$ cat config.mk
export PLATFORM = asap7
export DESIGN_NAME = ysyx_22050078_ifu_flat
export DESIGN_NICKNAME = d
export VERILOG_FILES = /design/src/rtl/ysyx_22050078_ifu_pkg.sv /design/src/rtl/ysyx_22050078_ifu_if.sv /design/src/rtl/ysyx_22050078_ifu_timer.sv /design/src/rtl/ysyx_22050078_ifu.sv /design/src/flat_wrapper.sv
export SDC_FILE = /design/constraint.sdc
export NUM_CORES = 1
export LEC_CHECK = 0
export BUFFER_PORTS_ARGS = -buffer_cell BUFx2_ASAP7_75t_R
export CAP_MARGIN = 20
export CORE_MARGIN = 0.75
export CORE_UTILIZATION = 40
export CORNER = BC
export CTS_BUF_LIST = BUFx16f_ASAP7_75t_R
export CTS_CLUSTER_SIZE = 28
export DETAILED_ROUTE_END_ITERATION = 7
export PLACE_DENSITY = 0.67
export SYNTH_ARGS = -nofsm -noshare
export SYNTH_HDL_FRONTEND = slang
export SYNTH_SLANG_ARGS = --single-unit
$ cat constraint.sdc
# times in ps, capacitances in fF
create_clock -name clk -period 320 [get_ports clk]
set_clock_uncertainty 15 [all_clocks]
set_input_delay 64 -clock clk [delete_from_list [all_inputs] [get_ports clk]]
set_output_delay 64 -clock clk [all_outputs]
set_load 0.5 [all_outputs]
$ cat src/rtl/ysyx_22050078_ifu_pkg.sv
// Shared widths, FSM state encoding and fault-cause codes for the instruction fetch unit.
package ysyx_22050078_ifu_pkg;

  localparam int CPU_WIDTH  = 64;
  localparam int INST_WIDTH = 32;

  typedef enum logic [1:0] {
    IFU_IDLE = 2'd0,
    IFU_REQ  = 2'd1,
    IFU_WAIT = 2'd2,
    IFU_HOLD = 2'd3
  } ifu_state_e;

  typedef enum logic [1:0] {
    IFU_FC_NONE     = 2'd0,
    IFU_FC_MISALIGN = 2'd1,
    IFU_FC_BUSERR   = 2'd2,
    IFU_FC_TIMEOUT  = 2'd3
  } ifu_fc_e;

  // Pick the 32-bit word of an aligned doubleword addressed by pc[2].
  function automatic logic [INST_WIDTH-1:0] ifu_sel_inst(input logic [CPU_WIDTH-1:0] data,
                                                         input logic            hi);
    return hi ? data[63:32] : data[31:0];
  endfunction

endpackage

$ cat src/rtl/ysyx_22050078_ifu_if.sv
// Handshake bundle around the fetch unit: PC in, memory read bus, instruction out to the IDU.
interface ysyx_22050078_ifu_if #(
  parameter int CPU_WIDTH  = ysyx_22050078_ifu_pkg::CPU_WIDTH,
  parameter int INST_WIDTH = ysyx_22050078_ifu_pkg::INST_WIDTH
);
  logic                  i_pc_valid;
  logic [CPU_WIDTH-1:0]  i_pc;
  logic                  o_pc_ready;
  logic                  i_flush;
  logic                  o_req_valid;
  logic [CPU_WIDTH-1:0]  o_req_addr;
  logic                  i_req_ready;
  logic                  i_rsp_valid;
  logic [CPU_WIDTH-1:0]  i_rsp_data;
  logic                  i_rsp_err;
  logic                  o_inst_valid;
  logic [INST_WIDTH-1:0] o_inst;
  logic [CPU_WIDTH-1:0]  o_inst_pc;
  logic                  o_fault;
  logic [1:0]            o_fault_cause;
  logic                  i_inst_ready;

  // master: the fetch unit itself; slave: PC unit, memory and IDU around it
  modport master (
    input  i_pc_valid, i_pc, i_flush, i_req_ready, i_rsp_valid, i_rsp_data, i_rsp_err, i_inst_ready,
    output o_pc_ready, o_req_valid, o_req_addr, o_inst_valid, o_inst, o_inst_pc, o_fault, o_fault_cause
  );

  modport slave (
    output i_pc_valid, i_pc, i_flush, i_req_ready, i_rsp_valid, i_rsp_data, i_rsp_err, i_inst_ready,
    input  o_pc_ready, o_req_valid, o_req_addr, o_inst_valid, o_inst, o_inst_pc, o_fault, o_fault_cause
  );
endinterface

$ cat src/rtl/ysyx_22050078_ifu_timer.sv
// Saturating wait counter; o_expired fires in the cycle whose increment would reach TIMEOUT.
module ysyx_22050078_ifu_timer #(
  parameter int TIMEOUT = 255,
  localparam int CW     = $clog2(TIMEOUT + 1)
) (
  input  logic clk,
  input  logic rst,
  input  logic i_clr,
  input  logic i_en,
  output logic o_expired
);

  logic [CW-1:0] cnt_q, cnt_d;

  always_comb begin
    cnt_d = cnt_q;
    if (i_clr)                             cnt_d = '0;
    else if (i_en && cnt_q != CW'(TIMEOUT)) cnt_d = cnt_q + CW'(1);
  end

  always_ff @(posedge clk or posedge rst) begin
    if (rst) cnt_q <= '0;
    else     cnt_q <= cnt_d;
  end

  assign o_expired = i_en && (cnt_q == CW'(TIMEOUT - 1));

endmodule

$ cat src/rtl/ysyx_22050078_ifu.sv
// Instruction fetch unit: one PC at a time, single-beat memory read, registered instruction to the IDU.
module ysyx_22050078_ifu #(
  parameter int CPU_WIDTH  = 64,
  parameter int INST_WIDTH = 32,
  parameter int TIMEOUT    = 255
) (
  input  logic                 clk,
  input  logic                 rst,
  ysyx_22050078_ifu_if.master  bus
);
  import ysyx_22050078_ifu_pkg::*;

  ifu_state_e            state_q, state_d;
  ifu_fc_e               cause_q, cause_d;
  logic [CPU_WIDTH-1:0]  pc_q, pc_d;
  logic [INST_WIDTH-1:0] inst_q, inst_d;
  logic                  drop_q, drop_d;
  logic                  expired;
  logic                  dropping;

  ysyx_22050078_ifu_timer #(.TIMEOUT(TIMEOUT)) u_timer (
    .clk       (clk),
    .rst       (rst),
    .i_clr     (state_d != state_q),
    .i_en      (state_q == IFU_REQ || state_q == IFU_WAIT),
    .o_expired (expired)
  );

  // A flush arriving in the same cycle as the terminating event still discards the fetch.
  assign dropping = drop_q || bus.i_flush;

  always_ff @(posedge clk or posedge rst) begin
    if (rst) begin
      state_q <= IFU_IDLE;
      cause_q <= IFU_FC_NONE;
      pc_q    <= '0;
      inst_q  <= '0;
      drop_q  <= 1'b0;
    end else begin
      state_q <= state_d;
      cause_q <= cause_d;
      pc_q    <= pc_d;
      inst_q  <= inst_d;
      drop_q  <= drop_d;
    end
  end

  always_comb begin
    state_d = state_q;
    cause_d = cause_q;
    pc_d    = pc_q;
    inst_d  = inst_q;
    drop_d  = drop_q;
    unique case (state_q)
      IFU_IDLE: begin
        if (bus.i_pc_valid && !bus.i_flush) begin
          pc_d   = bus.i_pc;
          inst_d = '0;
          if (bus.i_pc[1:0] != 2'b00) begin
            cause_d = IFU_FC_MISALIGN;
            state_d = IFU_HOLD;
          end else begin
            cause_d = IFU_FC_NONE;
            state_d = IFU_REQ;
          end
        end
      end
      IFU_REQ: begin
        if (bus.i_flush) drop_d = 1'b1;
        if (bus.i_req_ready) begin
          state_d = IFU_WAIT;
        end else if (expired) begin
          drop_d = 1'b0;
          if (dropping) state_d = IFU_IDLE;
          else begin
            state_d = IFU_HOLD;
            cause_d = IFU_FC_TIMEOUT;
            inst_d  = '0;
          end
        end
      end
      IFU_WAIT: begin
        if (bus.i_flush) drop_d = 1'b1;
        if (bus.i_rsp_valid || expired) begin
          drop_d = 1'b0;
          if (dropping) begin
            state_d = IFU_IDLE;
          end else if (bus.i_rsp_valid) begin
            state_d = IFU_HOLD;
            inst_d  = ifu_sel_inst(bus.i_rsp_data, pc_q[2]);
            cause_d = bus.i_rsp_err ? IFU_FC_BUSERR : IFU_FC_NONE;
          end else begin
            state_d = IFU_HOLD;
            cause_d = IFU_FC_TIMEOUT;
            inst_d  = '0;
          end
        end
      end
      IFU_HOLD: begin
        if (bus.i_flush || bus.i_inst_ready) state_d = IFU_IDLE;
      end
      default: state_d = IFU_IDLE;
    endcase
  end

  always_comb begin
    bus.o_pc_ready   = (state_q == IFU_IDLE) && !bus.i_flush;
    bus.o_req_valid  = (state_q == IFU_REQ);
    bus.o_inst_valid = (state_q == IFU_HOLD);
    bus.o_fault      = (state_q == IFU_HOLD) && (cause_q != IFU_FC_NONE);
  end

  assign bus.o_req_addr    = {pc_q[CPU_WIDTH-1:3], 3'b000};
  assign bus.o_inst        = inst_q;
  assign bus.o_inst_pc     = pc_q;
  assign bus.o_fault_cause = cause_q;

endmodule

$ cat src/flat_wrapper.sv
// flat-port wrapper written by rule: the top's interface ports become plain ports
module ysyx_22050078_ifu_flat import ysyx_22050078_ifu_pkg::*;
#(
  parameter int CPU_WIDTH  = 64,
  parameter int INST_WIDTH = 32,
  parameter int TIMEOUT    = 255
)
  (clk, rst, bus_i_pc_valid, bus_i_pc, bus_i_flush, bus_i_req_ready, bus_i_rsp_valid, bus_i_rsp_data, bus_i_rsp_err, bus_i_inst_ready, bus_o_pc_ready, bus_o_req_valid, bus_o_req_addr, bus_o_inst_valid, bus_o_inst, bus_o_inst_pc, bus_o_fault, bus_o_fault_cause);
  ysyx_22050078_ifu_if #(.CPU_WIDTH(CPU_WIDTH), .INST_WIDTH(INST_WIDTH)) bus_i ();
  input  logic clk;
  input  logic rst;
  input wire logic [$bits(bus_i.i_pc_valid)-1:0] bus_i_pc_valid;
  input wire logic [$bits(bus_i.i_pc)-1:0] bus_i_pc;
  input wire logic [$bits(bus_i.i_flush)-1:0] bus_i_flush;
  input wire logic [$bits(bus_i.i_req_ready)-1:0] bus_i_req_ready;
  input wire logic [$bits(bus_i.i_rsp_valid)-1:0] bus_i_rsp_valid;
  input wire logic [$bits(bus_i.i_rsp_data)-1:0] bus_i_rsp_data;
  input wire logic [$bits(bus_i.i_rsp_err)-1:0] bus_i_rsp_err;
  input wire logic [$bits(bus_i.i_inst_ready)-1:0] bus_i_inst_ready;
  output wire logic [$bits(bus_i.o_pc_ready)-1:0] bus_o_pc_ready;
  output wire logic [$bits(bus_i.o_req_valid)-1:0] bus_o_req_valid;
  output wire logic [$bits(bus_i.o_req_addr)-1:0] bus_o_req_addr;
  output wire logic [$bits(bus_i.o_inst_valid)-1:0] bus_o_inst_valid;
  output wire logic [$bits(bus_i.o_inst)-1:0] bus_o_inst;
  output wire logic [$bits(bus_i.o_inst_pc)-1:0] bus_o_inst_pc;
  output wire logic [$bits(bus_i.o_fault)-1:0] bus_o_fault;
  output wire logic [$bits(bus_i.o_fault_cause)-1:0] bus_o_fault_cause;
  assign bus_i.i_pc_valid = bus_i_pc_valid;
  assign bus_i.i_pc = bus_i_pc;
  assign bus_i.i_flush = bus_i_flush;
  assign bus_i.i_req_ready = bus_i_req_ready;
  assign bus_i.i_rsp_valid = bus_i_rsp_valid;
  assign bus_i.i_rsp_data = bus_i_rsp_data;
  assign bus_i.i_rsp_err = bus_i_rsp_err;
  assign bus_i.i_inst_ready = bus_i_inst_ready;
  assign bus_o_pc_ready = bus_i.o_pc_ready;
  assign bus_o_req_valid = bus_i.o_req_valid;
  assign bus_o_req_addr = bus_i.o_req_addr;
  assign bus_o_inst_valid = bus_i.o_inst_valid;
  assign bus_o_inst = bus_i.o_inst;
  assign bus_o_inst_pc = bus_i.o_inst_pc;
  assign bus_o_fault = bus_i.o_fault;
  assign bus_o_fault_cause = bus_i.o_fault_cause;
  ysyx_22050078_ifu #(.CPU_WIDTH(CPU_WIDTH), .INST_WIDTH(INST_WIDTH), .TIMEOUT(TIMEOUT)) u_core (.clk(clk), .rst(rst), .bus(bus_i));
endmodule
==> results of run 1 <==
logic make-up (layout without fill, tap and decap cells):
family | Yosys count | in the layout
other | 2 | 112
XOR/XNOR | 5 | 5
AND/OR/NAND/NOR | 237 | 237
AO/OA/AOI/OAI | 124 | 124
buffers and inverters | 208 | 438
flip-flops | 109 | 109
worst max-delay path, stage by stage, from the launching register on:
cell	delay (ps)
DFFASRHQNx1_ASAP7_75t_R	70
XNOR2x1_ASAP7_75t_R	32
OR4x1_ASAP7_75t_R	34
AOI21x1_ASAP7_75t_R	16
OA211x2_ASAP7_75t_R	27
BUFx6f_ASAP7_75t_R	23
AND3x1_ASAP7_75t_R	24
OR2x2_ASAP7_75t_R	14
Yosys cell counts (all sizes together):
| master | instances | area, µm² |
|---|---|---|
| OA21 | 72 | 7.35 |
| TIEHI | 1 | 0.0437 |
| AND2 | 36 | 3.15 |
| NOR2 | 39 | 3.41 |
| AO21 | 41 | 3.59 |
| AND5 | 4 | 0.467 |
| INV | 109 | 4.77 |
| TIELO | 1 | 0.0437 |
| OR3 | 6 | 0.525 |
| NAND2 | 74 | 6.47 |
| XNOR2 | 2 | 0.335 |
| NAND3 | 1 | 0.160 |
| XOR2 | 3 | 0.496 |
| OR4 | 3 | 0.321 |
| OA211 | 4 | 0.467 |
| NOR3 | 1 | 0.160 |
| OAI21 | 2 | 0.233 |
| DFFASRHQN | 109 | 41.3 |
| AND3 | 33 | 2.89 |
| OR2 | 35 | 3.06 |
| BUF | 99 | 8.02 |
| AO32 | 1 | 0.117 |
| AOI21 | 4 | 0.467 |
| AND4 | 5 | 0.510 |
how the worst max path moves through the flow:
stage | end
floorplan | u_core.bus.o_fault_cause[0]
global placement | u_core.bus.o_inst[11]
detailed placement | u_core.bus.o_inst[7]
CTS | u_core.bus.o_inst[4]
global route | u_core.bus.o_inst[7]
finish | u_core.bus.o_inst[5]
sequential cells by signal (all words and copies together) (netlist names):
| register | flops |
|---|---|
| u_core.state_q | 2 |
| u_core.bus.o_fault_cause | 2 |
| u_core.bus.o_inst | 32 |
| u_core.u_timer.cnt_q | 8 |
| u_core.bus.o_inst_pc | 64 |
| u_core.drop_q | 1 |
metrics by stage:
stage	hold slack, ps	std cells	utilization
CTS	20.9	1133	0.534
global placement	32.7	1117	0.516
floorplan	31.6	795	-
finish	22.9	1133	0.534
detailed placement	33.0	1117	0.516
global route	21.7	1133	0.534
layout make-up:
type / instances / area (µm²) / share of cell area
multi-input cells: 366 / 34.2 / 0.296
repair buffers: 313 / 23.4 / 0.202
well taps: 108 / 3.15 / 0.0272
tie cells: 112 / 4.90 / 0.0423
flip-flops and latches: 109 / 41.3 / 0.357
clock inverters: 7 / 1.04 / 0.00895
inverters: 109 / 4.78 / 0.0413
clock buffers: 9 / 2.89 / 0.0250
routing by layer:
metal  GRT usage  routed length (µm)  vias to the layer above
M1             -                   -                     2604
M2         0.183                 688                     3471
M3         0.165                 865                      447
M4        0.0259                 173                      228
M5        0.0560                 226                        8
M6             0                   0                        6
M7             0                   0                        -
cells in the final DEF, fill, tap and decap left out, drive strengths merged, types with 3 or more instances in the layout:
cell,n
DFFASRHQN,109
OR4,3
AND4,5
AND3,33
AND2,36
NOR2,39
AOI21,4
XOR2,3
NAND2,74
AND5,4
OR2,35
TIEHI,109
TIELO,3
OA21,72
AO21,41
OR3,6
BUF,322
OA211,4
INV,114
power by group through the flow:
stage	Clock (mW)	Sequential [mW]	Combinational, mW
floorplan	0	0.963	1.16
global placement	0	0.980	1.46
detailed placement	0	0.981	1.47
CTS	0.489	0.973	1.47
global route	0.503	0.986	1.54
finish	0.482	0.970	1.46
==> flow_summary_export.csv, run 1 <==
group,metric,value,unit
status,run_status,"completed",
finish,proportion_of_layout_cells_with_a_drive_suffix_above_1,0.469,
worst_setup_path,r2r.worst_path.cells,7,
clocking,ctsHtreeMaxLevel,3,
clocking,cts-hold-fix-buffers,0,
yosys,post_synth_num_cell_types,31,
clocking,tritoncts,"done",
worst_setup_path,timing.critical_path.from,"u_core.state_q[0]",
yosys,combinational_family_with_the_most_area_after_synthesis,"simple AND/OR/NAND/NOR gates",
timing,fin_crit_sh,0.892,
drt,remaining_drc_errors,0,
run,max_cap_violations,0,
global_routing,grt_max_degree,43,
drt,final_antenna_net_count,0,
min_path,min_delay_path_depth,2,
worst_setup_path,worst_ep_arrival_time,295,ps
yosys,synth_fa_ha_area_frac,0,
timing,timing_limited_maximum_frequency,3500,MHz
worst_setup_path,r2r_endpoint,"u_core.bus.o_inst[5]",
floorplanning,initial_utilization,0.408,
drt,routed_via_density,5.97,
clocking,postCtsResizedCells,0,
finish,nNetsFinal,1156,
min_path,worst_hold_class,"in2reg",
drt,drt_iter0_markers,92,
timing,report.final.hold_viol_count,0,
clocking,worst_skew_pair.late_latency,39,ps
global_routing,global_route.usage.total,0.0865,
worst_setup_path,cp_endpoint_kind,"register",
min_path,launch_instance_of_the_worst_min_delay_path,"bus_i_pc[42]",
finish,non_filler_cell_area_final,116,µm²
timing,setup_total_negative_slack,0,ps
yosys,synthesized_area_per_cell,0.129,µm²
clocking,clkSlewWorstSetupHoldPaths,12,ps
yosys,postSynthRegisterBits,109,
clocking,numClockSinks,109,
floorplanning,num_rows,54,
drt,detailedRoute.firstPassIterationCount,3,
floorplanning,die-area,268,µm²
placed_design,postPlaceCellArea,112,µm²
clocking,clock_path_buffers,2,
finish,antenna-diode-count,0,
drt,drt_wl_total,1950,µm
timing,final_max_slew_viol_count,0,
yosys,yosys.area_share.xor_xnor,0.00940,
worst_setup_path,cp-start-kind,"register",
worst_setup_path,worst_ep_required_time,329,ps
placed_design,dp_hpwl,1530,µm
clocking,postCtsSetupRepairBufs,0,
pwr,power_report.internal_total,1.89,mW
pwr,seq_power_share,0.333,
clocking,cts-buffers-inserted,9,
drt,dr_total_vias,6764,
drt,routed_wire_length_per_instance,1.72,µm
timing,setup_violations,0,
worst_setup_path,worst-setup-path-type,"reg2reg",
pwr,pwr-share-comb,0.501,
yosys,synth_cells,685,
timing,grt_setup_unrepaired,"false",
floorplanning,die_width,16.4,µm
finish,total_of_fill_cells_in_the_finished_design,1203,
placed_design,place_worst_setup_slack,45.2,ps
timing,fin_crit,286,ps
floorplanning,fp.dieH,16.4,µm
min_path,worst_hold_path.endpoint,"u_core.bus.o_inst_pc[42]",
pwr,power.switching_fraction,0.349,
yosys,synth_simple_gate_area_frac,0.239,
pwr,static-leakage-power,60.1,nW
floorplanning,core_area,217,µm²
clocking,clock_tree.root_cell,"BUFx16f_ASAP7_75t_R",
timing,max-slew-margin-rel,0.614,
worst_setup_path,r2r_start,"u_core.state_q[0]",
pwr,switching_power,1.02,mW
global_routing,globalRouteOverflowTotal,0,
pwr,post-layout-total-power,2.91,mW
timing,final_worst_path_setup_slack,34.5,ps
yosys,seq_area_frac_synth,0.468,
yosys,synth_compound_gate_area_share,0.138,
yosys,synth_area,88.4,µm²
worst_setup_path,crit_path_max_fanout,37,
pwr,power.density,25200,mW/mm²
yosys,yosys_warnings,1,
floorplanning,floorplan.io_pins,302,
timing,tightest_slew,123,ps
worst_setup_path,r2r_slack,34,ps
pwr,max-vdd-ir-drop,7.12,mV
finish,synthToLayoutAreaGrowth,30.9,%
placed_design,place.port_buffers,298,
global_routing,grt_pass1_wl,3030,µm
placed_design,routabilityCongestion,0.561,
global_routing,number_of_global_route_vias_before_repair,6477,
pwr,p_clk_frac,0.166,
Note: power is estimated with default switching activity, not from simulation.
==> run 2: changes to the inputs <==
==> constraint.sdc (replaced) <==
# times in ps, capacitances in fF
create_clock -name clk -period 320 [get_ports clk]
set_clock_uncertainty 15 [all_clocks]
set_input_delay 96 -clock clk [delete_from_list [all_inputs] [get_ports clk]]
set_output_delay 96 -clock clk [all_outputs]
set_load 0.5 [all_outputs]
==> flow_summary_export.csv, run 2 (synthesis results as in run 1) <==
group,metric,value,unit
timing,whs,33.1,ps
finish,antenna-diode-count,0,
global_routing,number_of_global_route_vias_before_repair,6589,
pwr,post-layout-total-power,2.92,mW
placed_design,routabilityCongestion,0.554,
floorplanning,initial_utilization,0.408,
status,run_status,"completed",
floorplanning,num_rows,54,
pwr,max-vdd-ir-drop,6.11,mV
worst_setup_path,cp_endpoint_kind,"output port",
worst_setup_path,crit_path_max_fanout,11,
finish,seq_area,41.3,µm²
worst_setup_path,worst-setup-path-type,"reg2out",
worst_setup_path,worst_ep_required_time,209,ps
global_routing,global_route.usage.total,0.0882,
timing,grt_setup_unrepaired,"false",
clocking,numClockSinks,109,
clocking,worst_skew_pair.late_latency,39,ps
timing,fin_crit_sh,0.908,
min_path,worst_hold_class,"reg2reg",
finish,largest_reg_flops,64,
worst_setup_path,timing.critical_path.from,"u_core.state_q[0]",
clocking,clock_tree.root_cell,"BUFx16f_ASAP7_75t_R",
worst_setup_path,cp-start-kind,"register",
timing,fin_crit,291,ps
drt,remaining_drc_errors,0,
worst_setup_path,worst_ep_arrival_time,180,ps
floorplanning,die_width,16.4,µm
drt,detailedRoute.firstPassIterationCount,3,
pwr,power.density,25200,mW/mm²
drt,final_antenna_net_count,0,
placed_design,place.port_buffers,298,
finish,proportion_of_layout_cells_with_a_drive_suffix_above_1,0.470,
clocking,ctsHtreeMaxLevel,3,
worst_setup_path,setup.worst_path.end,"bus_o_req_valid",
finish,total_of_fill_cells_in_the_finished_design,1250,
worst_setup_path,r2r_endpoint,"u_core.bus.o_inst[11]",
clocking,clkSlewWorstSetupHoldPaths,11,ps
drt,dr_total_vias,6782,
finish,total_area_of_multi_input_combinational_cells,34.2,µm²
floorplanning,core_area,217,µm²
global_routing,globalRouteOverflowTotal,0,
finish,nNetsFinal,1158,
timing,tightest_slew,73.7,ps
timing,final_max_slew_viol_count,0,
finish,most-common-layout-cells,"298 x BUFx2_ASAP7_75t_R, 109 x INVx1_ASAP7_75t_R, 109 x DFFASRHQNx1_ASAP7_75t_R, 109 x TIEHIx1_ASAP7_75t_R, 74 x NAND2x1_ASAP7_75t_R",
finish,layout.cells.most_common,"BUFx2_ASAP7_75t_R",
placed_design,numPlacedInstances,1119,
global_routing,grt_pass1_wl,3070,µm
worst_setup_path,r2r.worst_path.cells,8,
timing,timing_limited_maximum_frequency,3440,MHz
floorplanning,floorplan.io_pins,302,
timing,setup_violations,0,
run,max_cap_violations,0,
worst_setup_path,r2r_start,"u_core.state_q[0]",
timing,setup_total_negative_slack,0,ps
clocking,cts-hold-fix-buffers,0,
clocking,clock_path_buffers,2,
drt,routed_wire_length_per_instance,1.74,µm
clocking,tritoncts,"done",
finish,synthToLayoutAreaGrowth,31.0,%
drt,drt_wl_total,1980,µm
clocking,postCtsSetupRepairBufs,0,
floorplanning,fp.dieH,16.4,µm
clocking,cts-buffers-inserted,9,
pwr,static-leakage-power,60.5,nW
global_routing,grt_max_degree,45,
finish,non_filler_cell_area_final,116,µm²
floorplanning,die-area,268,µm²
drt,drt_iter0_markers,90,
timing,max-slew-margin-rel,0.770,
finish,stdcell_count,1135,
worst_setup_path,r2r_slack,34,ps
placed_design,dp_hpwl,1550,µm
drt,routed_via_density,5.98,
timing,report.final.hold_viol_count,0,
placed_design,postPlaceCellArea,112,µm²
min_path,min_delay_path_depth,2,
clocking,postCtsResizedCells,0,
## run 2: cell count changes in the layout (fill, tap and decap cells not counted)
cell                      delta
INVx4_ASAP7_75t_R            -2
CKINVDCx5p33_ASAP7_75t_R     +1
BUFx6f_ASAP7_75t_R           +2
INVx2_ASAP7_75t_R            -1
CKINVDCx6p67_ASAP7_75t_R     -2
INVx3_ASAP7_75t_R            +1
INVx5_ASAP7_75t_R            +3
## run 2: critical path, cell delays in order (launching register included)
cell and delay, ps:
DFFASRHQNx1_ASAP7_75t_R 64, BUFx6f_ASAP7_75t_R 26, INVx1_ASAP7_75t_R 10, AND2x2_ASAP7_75t_R 21, BUFx2_ASAP7_75t_R 15
## run 2: per-stage QoR
step / utilization / setup WS (ps)
2_1_floorplan: - / 7.92
3_3_place_gp: 0.518 / 20.1
3_5_place_dp: 0.518 / 16.6
4_1_cts: 0.535 / 30.8
5_1_grt: 0.535 / 24.2
6_report: 0.535 / 29.4
## run 2: worst min path at each step
stage / end / startpoint / slack, ps
finish: u_core.bus.o_inst_pc[17] / u_core.bus.o_inst_pc[17] / 33
global route: u_core.bus.o_inst_pc[17] / u_core.bus.o_inst_pc[17] / 34
global placement: u_core.bus.o_inst_pc[32] / u_core.bus.o_inst_pc[32] / 33
floorplan: u_core.u_timer.cnt_q[7] / u_core.u_timer.cnt_q[7] / 32
CTS: u_core.bus.o_inst_pc[13] / u_core.bus.o_inst_pc[13] / 33
detailed placement: u_core.bus.o_inst_pc[39] / u_core.bus.o_inst_pc[39] / 33
## run 2: area by class of cell
cell class,instances,area share
Sequential cell,109,0.357
Multi-Input combinational cell,366,0.296
Tap cell,108,0.0272
Tie cell,112,0.0423
Clock buffer,9,0.0249
Timing Repair Buffer,315,0.205
Clock inverter,7,0.00693
Inverter,109,0.0413
## run 2: metal layers
layer  part of all wire  wire length, µm  GRT usage
M7                    0                0          0
M6                    0                0          0
M5                 0.11              219     0.0516
M4                0.091              181     0.0316
M3                 0.45              896      0.170
M2                 0.34              683      0.183
## run 2: power breakdown
| group | total, mW | internal (mW) | switching (mW) |
|---|---|---|---|
| Sequential | 0.973 | 0.802 | 0.171 |
| Clock | 0.483 | 0.269 | 0.214 |
| Combinational | 1.46 | 0.826 | 0.636 |
==> run 3: changes to the inputs <==
CORE_UTILIZATION = 45   (was 40)
PLACE_DENSITY = 0.74   (was 0.67)
==> flow_summary_export.csv, run 3 (synthesis results as in run 1) <==
group,metric,value,unit
status,run_status,"completed",
clocking,cts-hold-fix-buffers,0,
timing,timing_limited_maximum_frequency,3520,MHz
pwr,p_clk_frac,0.161,
placed_design,dp_hpwl,1550,µm
timing,setup_total_negative_slack,0,ps
worst_setup_path,r2r_endpoint,"u_core.bus.o_inst[5]",
worst_setup_path,setup.worst_path.end,"u_core.bus.o_inst[5]",
clocking,clock_tree.root_cell,"BUFx16f_ASAP7_75t_R",
global_routing,globalRouteOverflowTotal,0,
worst_setup_path,worst_ep_required_time,328,ps
finish,proportion_of_layout_cells_with_a_drive_suffix_above_1,0.469,
clocking,numClockSinks,109,
clocking,clkSlewWorstSetupHoldPaths,11,ps
clocking,worst_skew_pair.late_latency,38,ps
clocking,tritoncts,"done",
floorplanning,core_area,193,µm²
clocking,cts-buffers-inserted,9,
pwr,power.switching_fraction,0.347,
drt,route.m3.wl,893,µm
global_routing,number_of_global_route_vias_before_repair,6709,
timing,setup_violations,0,
worst_setup_path,cp_buf_inv_count,1,
min_path,min_delay_path_depth,2,
finish,antenna-diode-count,0,
drt,drt_iter0_markers,159,
drt,final_antenna_net_count,0,
global_routing,grt_pass1_wl,3170,µm
finish,synthToLayoutAreaGrowth,30.9,%
global_routing,grt_max_degree,35,
clocking,postCtsResizedCells,0,
finish,largest_reg_flops,64,
finish,layout.cells.most_common,"BUFx2_ASAP7_75t_R",
timing,fin_crit,284,ps
timing,fin_crit_sh,0.888,
clocking,clock_path_buffers,2,
drt,routed_wire_length_per_instance,1.72,µm
floorplanning,die_width,15.5,µm
drt,routed_via_density,5.97,
timing,max-slew-margin-rel,0.743,
worst_setup_path,cp_endpoint_kind,"register",
pwr,power.density,25200,mW/mm²
worst_setup_path,cp-start-kind,"register",
worst_setup_path,r2r_slack,36,ps
floorplanning,num_rows,51,
pwr,pwr-share-comb,0.509,
placed_design,place.port_buffers,298,
drt,wl_m2,696,µm
clocking,postCtsSetupRepairBufs,0,
worst_setup_path,worst-setup-path-type,"reg2reg",
pwr,max-vdd-ir-drop,6.45,mV
timing,report.final.hold_viol_count,0,
floorplanning,floorplan.io_pins,302,
pwr,seq_power_share,0.330,
worst_setup_path,cp_cell_sequence,"OR4x2 -> OR4x1 -> AOI21x1 -> OA211x2 -> BUFx6f -> AND3x1 -> OR2x2",
pwr,power_report.internal_total,1.91,mW
pwr,switching_power,1.01,mW
worst_setup_path,timing.critical_path.from,"u_core.u_timer.cnt_q[5]",
run,max_cap_violations,0,
timing,whs,33.2,ps
worst_setup_path,cp_num_cells,7,
timing,final_max_slew_viol_count,0,
min_path,worst_hold_class,"reg2reg",
placed_design,routabilityCongestion,0.557,
drt,remaining_drc_errors,0,
finish,nNetsFinal,1159,
floorplanning,initial_utilization,0.459,
drt,drt_wl_total,1950,µm
floorplanning,fp.dieH,15.5,µm
worst_setup_path,cpLargestDelayFamily,"simple AND/OR/NAND/NOR gates",
drt,wl_m4,168,µm
worst_setup_path,r2r_start,"u_core.u_timer.cnt_q[5]",
worst_setup_path,r2r.worst_path.cells,7,
timing,tightest_slew,82.1,ps
worst_setup_path,worst_ep_arrival_time,292,ps
drt,dr_total_vias,6747,
worst_setup_path,crit_path_max_fanout,16,
worst_setup_path,cpPeakStageDelay,54,ps
global_routing,global_route.usage.total,0.0997,
clocking,ctsHtreeMaxLevel,3,
timing,grt_setup_unrepaired,"false",
floorplanning,die-area,241,µm²
pwr,static-leakage-power,60.6,nW
finish,most-common-layout-cells,"298 x BUFx2_ASAP7_75t_R, 111 x INVx1_ASAP7_75t_R, 109 x DFFASRHQNx1_ASAP7_75t_R, 109 x TIEHIx1_ASAP7_75t_R, 74 x NAND2x1_ASAP7_75t_R",
drt,detailedRoute.firstPassIterationCount,3,
worst_setup_path,critical-path-slowest-cell,"DFFASRHQNx1_ASAP7_75t_R",
==> run 3: cell count changes in the layout (fill, tap and decap cells not counted) <==
| cell | change |
|---|---|
| BUFx6f_ASAP7_75t_R | +2 |
| CKINVDCx6p67_ASAP7_75t_R | +1 |
| INVx5_ASAP7_75t_R | -2 |
| INVx4_ASAP7_75t_R | +1 |
| BUFx3_ASAP7_75t_R | -1 |
| INVx1_ASAP7_75t_R | +2 |
| CKINVDCx5p33_ASAP7_75t_R | -1 |
| INVx2_ASAP7_75t_R | -1 |
==> run 3: power by group through the flow <==
stage	Clock [mW]	Combinational [mW]	Sequential, mW
5_1_grt	0.492	1.57	0.979
2_1_floorplan	0	1.16	0.963
4_1_cts	0.479	1.50	0.967
6_report	0.471	1.49	0.964
3_3_place_gp	0	1.48	0.973
3_5_place_dp	0	1.49	0.974
==> run 3: through the flow <==
step / total power [mW] / util / setup slack, ps / instances / cell area (µm²)
2_1_floorplan: 2.13 / - / 7.92 / 795 / 93.2
3_3_place_gp: 2.45 / 0.582 / 14.3 / 1114 / 112
3_5_place_dp: 2.47 / 0.582 / 12.3 / 1114 / 112
4_1_cts: 2.94 / 0.601 / 39.4 / 1130 / 116
5_1_grt: 3.04 / 0.601 / 28.0 / 1130 / 116
6_report: 2.92 / 0.601 / 35.7 / 1130 / 116
==> run 3: final cells by class <==
| cell class | instances | area, µm² |
|---|---|---|
| fillers | 1127 | 76.9 |
| flip-flops and latches | 109 | 41.3 |
| multi-input cells | 366 | 34.2 |
| repair buffers | 316 | 23.9 |
| tie cells | 112 | 4.90 |
| inverters | 109 | 4.78 |
| well taps | 102 | 2.97 |
| clock buffers | 9 | 2.89 |
| clock inverters | 7 | 0.744 |
==> run 3: layer usage <==
| layer | track usage | share of wire |
|---|---|---|
| M7 | 0 | 0 |
| M3 | 0.193 | 0.46 |
| M5 | 0.0560 | 0.098 |
| M4 | 0.0266 | 0.086 |
| M6 | 0 | 0 |
| M2 | 0.217 | 0.36 |
==> run 3: worst register-to-register path, stage delays in order, from the launching register on <==
cell	delay, ps
DFFASRHQNx1_ASAP7_75t_R	54
OR4x2_ASAP7_75t_R	43
OR4x1_ASAP7_75t_R	33
AOI21x1_ASAP7_75t_R	17
OA211x2_ASAP7_75t_R	43
BUFx6f_ASAP7_75t_R	28
AND3x1_ASAP7_75t_R	23
OR2x2_ASAP7_75t_R	14
==> run 3: worst min-delay path by stage <==
stage | startpoint | to | slack [ps]
3_3_place_gp | u_core.bus.o_inst_pc[49] | u_core.bus.o_inst_pc[49] | 33
4_1_cts | u_core.bus.o_inst_pc[54] | u_core.bus.o_inst_pc[54] | 33
2_1_floorplan | u_core.u_timer.cnt_q[7] | u_core.u_timer.cnt_q[7] | 32
3_5_place_dp | u_core.bus.o_inst_pc[31] | u_core.bus.o_inst_pc[31] | 33
5_1_grt | u_core.bus.o_inst_pc[52] | u_core.bus.o_inst_pc[52] | 34
6_report | u_core.bus.o_inst_pc[33] | u_core.bus.o_inst_pc[33] | 33
